--- src/rtl/fifo_burst_reader.sv ---
// -----------------------------------------------------------------------------
// fifo_burst_reader
//
// Read-side consumer for a FIFO read port (fifo_rd_en / fifo_rdata / fifo_empty).
// A start command pulls exactly `len` words from the FIFO. The FIFO's one-cycle
// read latency is absorbed in a 2-entry output buffer. The words are then
// presented downstream as a valid/ready stream with a last marker. Completion,
// the number of words delivered, and an empty-timeout abort are also reported.
//
// Ports
//   rd_clk       single clock, all logic on posedge
//   res          asynchronous, active-high reset
//   start, len   burst request and length, sampled only while idle
//   busy         high from the cycle after an accepted start until done
//   done         one-cycle completion pulse
//   err_timeout  one-cycle pulse, coincident with done when a burst aborts
//   rd_count     words accepted downstream in the current/last burst
//   fifo_rd_en   FIFO read strobe (combinational)
//   fifo_rdata   FIFO read data, valid the cycle after fifo_rd_en
//   fifo_empty   FIFO empty flag
//   m_valid, m_data, m_last, m_ready   output stream
//
// Stream handshake: a word transfers on every rising edge where m_valid and
// m_ready are both high. While m_valid is high and m_ready is low, m_valid
// stays high and m_data/m_last stay stable. m_valid never depends on m_ready.
// -----------------------------------------------------------------------------
module fifo_burst_reader #(
  parameter int WIDTH   = 8,
  parameter int LEN_W   = 8,
  parameter int TIMEOUT = 16
) (
  input  logic             rd_clk,
  input  logic             res,
  input  logic             start,
  input  logic [LEN_W-1:0] len,
  output logic             busy,
  output logic             done,
  output logic             err_timeout,
  output logic [LEN_W-1:0] rd_count,
  output logic             fifo_rd_en,
  input  logic [WIDTH-1:0] fifo_rdata,
  input  logic             fifo_empty,
  output logic             m_valid,
  output logic [WIDTH-1:0] m_data,
  output logic             m_last,
  input  logic             m_ready
);

  // The empty-cycle counter only has to reach TIMEOUT-1. The expiring cycle
  // is detected combinationally, so the counter never holds TIMEOUT itself.
  localparam int TO_W = (TIMEOUT < 2) ? 1 : $clog2(TIMEOUT);
  localparam logic [TO_W-1:0] TO_LAST = TO_W'(TIMEOUT - 1);

  typedef enum logic [1:0] {
    ST_IDLE  = 2'd0,
    ST_RUN   = 2'd1,
    ST_DRAIN = 2'd2
  } state_t;

  state_t           state_q, state_d;
  logic [LEN_W-1:0] reads_left_q, reads_left_d;
  logic [LEN_W-1:0] words_left_q, words_left_d;
  logic [LEN_W-1:0] rd_count_q, rd_count_d;
  logic [TO_W-1:0]  to_cnt_q, to_cnt_d;
  logic             inflight_q, inflight_d;
  logic [1:0]       occ_q, occ_d;
  logic [WIDTH-1:0] buf0_q, buf0_d;   // head entry, drives m_data
  logic [WIDTH-1:0] buf1_q, buf1_d;
  logic             done_q, done_d;
  logic             err_q, err_d;

  logic             pop;
  logic             push;
  logic             rd_en;
  logic [2:0]       level;
  logic             empty_wait;
  logic             to_expire;

  // ---------------------------------------------------------------------------
  // Read issue and timeout detection
  // ---------------------------------------------------------------------------
  always_comb begin
    pop   = (occ_q != 2'd0) && m_ready;
    push  = inflight_q;
    level = {1'b0, occ_q} + {2'b00, inflight_q};
    // (occ + inflight - pop) < 2, rearranged so no subtraction can underflow.
    // This also guarantees that a captured word always has a free buffer slot.
    rd_en = (state_q == ST_RUN) && !fifo_empty && (reads_left_q != '0) &&
            (level < (3'd2 + {2'b00, pop}));
    empty_wait = (state_q == ST_RUN) && (reads_left_q != '0) && fifo_empty;
    to_expire  = empty_wait && (to_cnt_q == TO_LAST);
  end

  // ---------------------------------------------------------------------------
  // Next state: FSM, counters, and 2-entry buffer
  // ---------------------------------------------------------------------------
  always_comb begin
    state_d      = state_q;
    reads_left_d = reads_left_q;
    words_left_d = words_left_q;
    rd_count_d   = rd_count_q;
    to_cnt_d     = to_cnt_q;
    inflight_d   = rd_en;
    occ_d        = occ_q;
    buf0_d       = buf0_q;
    buf1_d       = buf1_q;
    done_d       = 1'b0;
    err_d        = 1'b0;

    // Buffer: the capture writes the tail and the pop advances the head.
    // When a capture and a pop happen together, occ stays unchanged.
    case ({push, pop})
      2'b10: begin
        if (occ_q == 2'd0) buf0_d = fifo_rdata;
        else               buf1_d = fifo_rdata;
        occ_d = occ_q + 2'd1;
      end
      2'b01: begin
        buf0_d = buf1_q;
        occ_d  = occ_q - 2'd1;
      end
      2'b11: begin
        if (occ_q == 2'd1) begin
          buf0_d = fifo_rdata;
        end else begin
          buf0_d = buf1_q;
          buf1_d = fifo_rdata;
        end
      end
      default: ;
    endcase

    if (pop) begin
      rd_count_d   = rd_count_q + LEN_W'(1);
      words_left_d = words_left_q - LEN_W'(1);
    end

    if (rd_en) reads_left_d = reads_left_q - LEN_W'(1);

    // The timeout counter counts consecutive starved cycles only.
    if (empty_wait) to_cnt_d = to_cnt_q + TO_W'(1);
    else            to_cnt_d = '0;

    case (state_q)
      ST_IDLE: begin
        if (start) begin
          reads_left_d = len;
          words_left_d = len;
          rd_count_d   = '0;
          to_cnt_d     = '0;
          if (len == '0) done_d  = 1'b1;
          else           state_d = ST_RUN;
        end
      end
      ST_RUN: begin
        if (to_expire) begin
          // Abort: drop buffered and in-flight words. A pop in this same
          // cycle was already accepted downstream, so it still counts.
          state_d    = ST_IDLE;
          occ_d      = 2'd0;
          inflight_d = 1'b0;
          buf0_d     = '0;
          buf1_d     = '0;
          to_cnt_d   = '0;
          done_d     = 1'b1;
          err_d      = 1'b1;
        end else if (rd_en && (reads_left_q == LEN_W'(1))) begin
          state_d = ST_DRAIN;
        end
      end
      ST_DRAIN: begin
        if (pop && (words_left_q == LEN_W'(1))) begin
          state_d = ST_IDLE;
          done_d  = 1'b1;
        end
      end
      default: state_d = ST_IDLE;
    endcase
  end

  // ---------------------------------------------------------------------------
  // State registers
  // ---------------------------------------------------------------------------
  always_ff @(posedge rd_clk or posedge res) begin
    if (res) begin
      state_q      <= ST_IDLE;
      reads_left_q <= '0;
      words_left_q <= '0;
      rd_count_q   <= '0;
      to_cnt_q     <= '0;
      inflight_q   <= 1'b0;
      occ_q        <= 2'd0;
      buf0_q       <= '0;
      buf1_q       <= '0;
      done_q       <= 1'b0;
      err_q        <= 1'b0;
    end else begin
      state_q      <= state_d;
      reads_left_q <= reads_left_d;
      words_left_q <= words_left_d;
      rd_count_q   <= rd_count_d;
      to_cnt_q     <= to_cnt_d;
      inflight_q   <= inflight_d;
      occ_q        <= occ_d;
      buf0_q       <= buf0_d;
      buf1_q       <= buf1_d;
      done_q       <= done_d;
      err_q        <= err_d;
    end
  end

  // ---------------------------------------------------------------------------
  // Outputs
  // ---------------------------------------------------------------------------
  always_comb begin
    busy        = (state_q != ST_IDLE);
    done        = done_q;
    err_timeout = err_q;
    rd_count    = rd_count_q;
    fifo_rd_en  = rd_en;
    m_valid     = (occ_q != 2'd0);
    m_data      = buf0_q;
    m_last      = (occ_q != 2'd0) && (words_left_q == LEN_W'(1));
  end

endmodule

--- config.mk ---
export PLATFORM = asap7
export DESIGN_NAME = fifo_burst_reader
export DESIGN_NICKNAME = d
export VERILOG_FILES = /design/src/rtl/fifo_burst_reader.sv
export SDC_FILE = /design/constraint.sdc
export NUM_CORES = 1
export LEC_CHECK = 0
export ABC_AREA = 0
export BUFFER_PORTS_ARGS = -buffer_cell BUFx4_ASAP7_75t_R
export CAP_MARGIN = 5
export CORE_UTILIZATION = 53
export CORNER = BC
export DETAILED_ROUTE_END_ITERATION = 8
export GPL_TIMING_DRIVEN = 0
export PLACE_DENSITY = 0.78
export SLEW_MARGIN = 25
export SYNTH_ARGS = -nofsm -noshare
export SYNTH_HDL_FRONTEND = slang
export SYNTH_SLANG_ARGS = --single-unit
--- constraint.sdc ---
# times in ps, capacitances in fF
create_clock -name rd_clk -period 190 [get_ports rd_clk]
set_input_delay 9.5 -clock rd_clk [delete_from_list [all_inputs] [get_ports rd_clk]]
set_output_delay 9.5 -clock rd_clk [all_outputs]
set_load 2 [all_outputs]
==> out/qor.yml <==
dr.pass1.iters: 3
grt_pass1_vias: 3143
diodes: 0
most-common-layout-cells: "DFFASRHQNx1 (51), TIEHIx1 (51), BUFx2 (40), BUFx4 (40), INVx1 (35)"
maxClockFrequency_mhz: 5060
cts_made_buffers: 5
stdcell_count: 516
post_dp_cell_area_um2: 51.0
via_per_inst: 6.72
seq_area_frac_synth_pct: 45.3
fp.dieArea_um2: 120
grt_max_degree: 52
syn_area_um2: 42.7
fp-row-count: 32
nets: 472
drt_iter0_drc: 95
synthFlopType: "DFFASRHQNx1"
finalSetupTns_ps: -7.59
cp.arrival_ps: 188
coreArea_um2: 77.0
grt_first_pass_wirelength_mm: 1.47
critPathCaptureType: "primary output"
status: "complete, but fails checks"
routed_wl_um: 913
grt_usage_pct: 9.25
finalMaxSlewViolations: 0
layout-drive-gt1-share_pct: 42.7
hpwl_um: 624
clk_pin_slew_worst_paths_ps: 36
clock_path_buffers: 2
rsz0062_at_grt: "true"
setup_viol: 1
clk-insertion-delay-late_ps: 44
yosys_register_bits: 51
p_leak_nw: 32.5
ios: 43
violations: "negative setup slack"
required_ps: 181
max_stage_delay_ps: 51
vdd_ir_drop_max_mv: 8.20
drcViolationCount: 0
cp_slowest_cell: "DFFASRHQNx1"
syn_inst: 300
post-route-period-util_pct: 104
maxSlewHeadroom_pct: 46.3
die_h_um: 11.0
clockRootBuffer: "BUFx2"
synth.top_cell.area_share_pct: 45.3
synth_area_per_cell_um2: 0.142
skew_ps: 5.14
path_cells: "AND4x2 > AND2x4 > OR3x1 > INVx2 > BUFx6f"
cp-start-kind: "flop"
critPathKind: "reg -> out"
period_needed_ps: 198
yosys_warnings: 1
hold_violations: 0
port_buffers: 42
final_area_um2: 56.8
maxCapViolCount: 0
die_w_um: 11.0
initial_utilization_pct: 55.5
tightest_slew_ps: 172
dp_cells: 456
ys_types: 34
setup_ws_ps: -7.59
area_growth_pct: 33.1
htreeDepth: 2
num_vias: 3466
cts_tree: "built"
synth.area.top_cells: "DFFASRHQNx1 (45%), AND3x1 (5.5%), AND2x2 (4.5%)"
min-delay-path-class: "in -> async"
gp_congestion: 0.565
wl_per_cell_um: 1.77
critPathMaxFanout: 6
ant_nets: 0
gr-total-overflow: 0
synth_largest_area_cell: "DFFASRHQNx1"
ys_async_sr_fraction_pct: 100
powerDensity_mw_per_mm2: 25200
cts.sinks: 51
worst max-delay path: cells and delay by family, from the launching register on:
family,cells,cell delay (ps)
simple gates,3,72
flops,1,51
buf+inv,2,20
cells by family after synthesis:
family                 Yosys count  synth area share, %
AO/OA/AOI/OAI                   61                 16.4
other                            1                0.102
buffers and inverters           55                 7.21
XOR/XNOR                        12                 4.51
AND/OR/NAND/NOR                120                 26.5
flip-flops                      51                 45.3
flip-flops by register name, indices dropped and copies added (netlist names):
name / flops
words_left_q: 8
occ_q: 2
state_q: 2
done: 1
to_cnt_q: 4
m_data: 8
err_timeout: 1
inflight_q: 1
buf1_q: 8
rd_count: 8
reads_left_q: 8
synth_stat cells, types with 9 or more instances:
library cell and number:
XNOR2x2 10, OR4x1 9, OA211x2 9, AND3x1 27, INVx1 37, BUFx2 10
AND2x2 22, DFFASRHQNx1 51, AND4x1 11, AO21x1 15, OA21x2 13, NAND2x1 18
stage by stage:
| stage | hold slack [ps] | util (%) | worst slack (ps) | total power, mW |
|---|---|---|---|---|
| after floorplan | 12.4 | - | 1.27 | 0.974 |
| after global placement | 32.0 | 66.3 | -6.37 | 1.14 |
| after detailed placement | 32.5 | 66.3 | -7.97 | 1.14 |
| after CTS | 5.47 | 73.0 | -6.39 | 1.42 |
| after global routing | 4.68 | 73.8 | -13.2 | 1.47 |
| final | 1.73 | 73.8 | -7.59 | 1.43 |
per-layer routing:
metal	wire [µm]	share of wire [%]	GRT usage [%]
M5	36	3.9	3.12
M6	0	0	0
M4	95	10	2.08
M2	331	36	21.7
M3	451	49	18.3
M7	0	0	0
timing repair:
action / 4_1_cts / 5_1_grt
pin swaps: 7 / 4
setup buffers: 21 / 6
gates resized for setup: 16 / 8
endpoints found under the hold margin: 34 / 0
endpoints found under the setup margin: 30 / 17
hold buffers: 28 / 0
final cells by class:
type,instances,area [µm²]
multi-input combinational,193,20.8
timing repair buffer,97,8.89
inverter,40,1.84
buffer,12,1.12
clock buffer,6,0.539
sequential,51,19.3
clock inverter,2,0.190
fill,376,20.2
tie,51,2.23
tap,64,1.87
where the power goes:
| group | leakage [nW] | internal, mW | switching, mW |
|---|---|---|---|
| Clock | 0.516 | 0.0689 | 0.137 |
| Combinational | 26.2 | 0.418 | 0.283 |
| Sequential | 5.77 | 0.454 | 0.0700 |
path summary, 6_finish.rpt:
check / cells after the start / end / start / slack [ps]
max: 5 / fifo_rd_en / reads_left_q[6] / -8
min: 2 / done / res / 2
max reg2reg: 5 / occ_q[1] / reads_left_q[6] / 2
min reg2reg: 2 / to_cnt_q[3] / to_cnt_q[3] / 50
max in group asynchronous: 2 / occ_q[0] / res / 148
min in group rd_clk: 4 / words_left_q[4] / len[4] / 6
No activity file was read; power rests on OpenSTA's default activity.
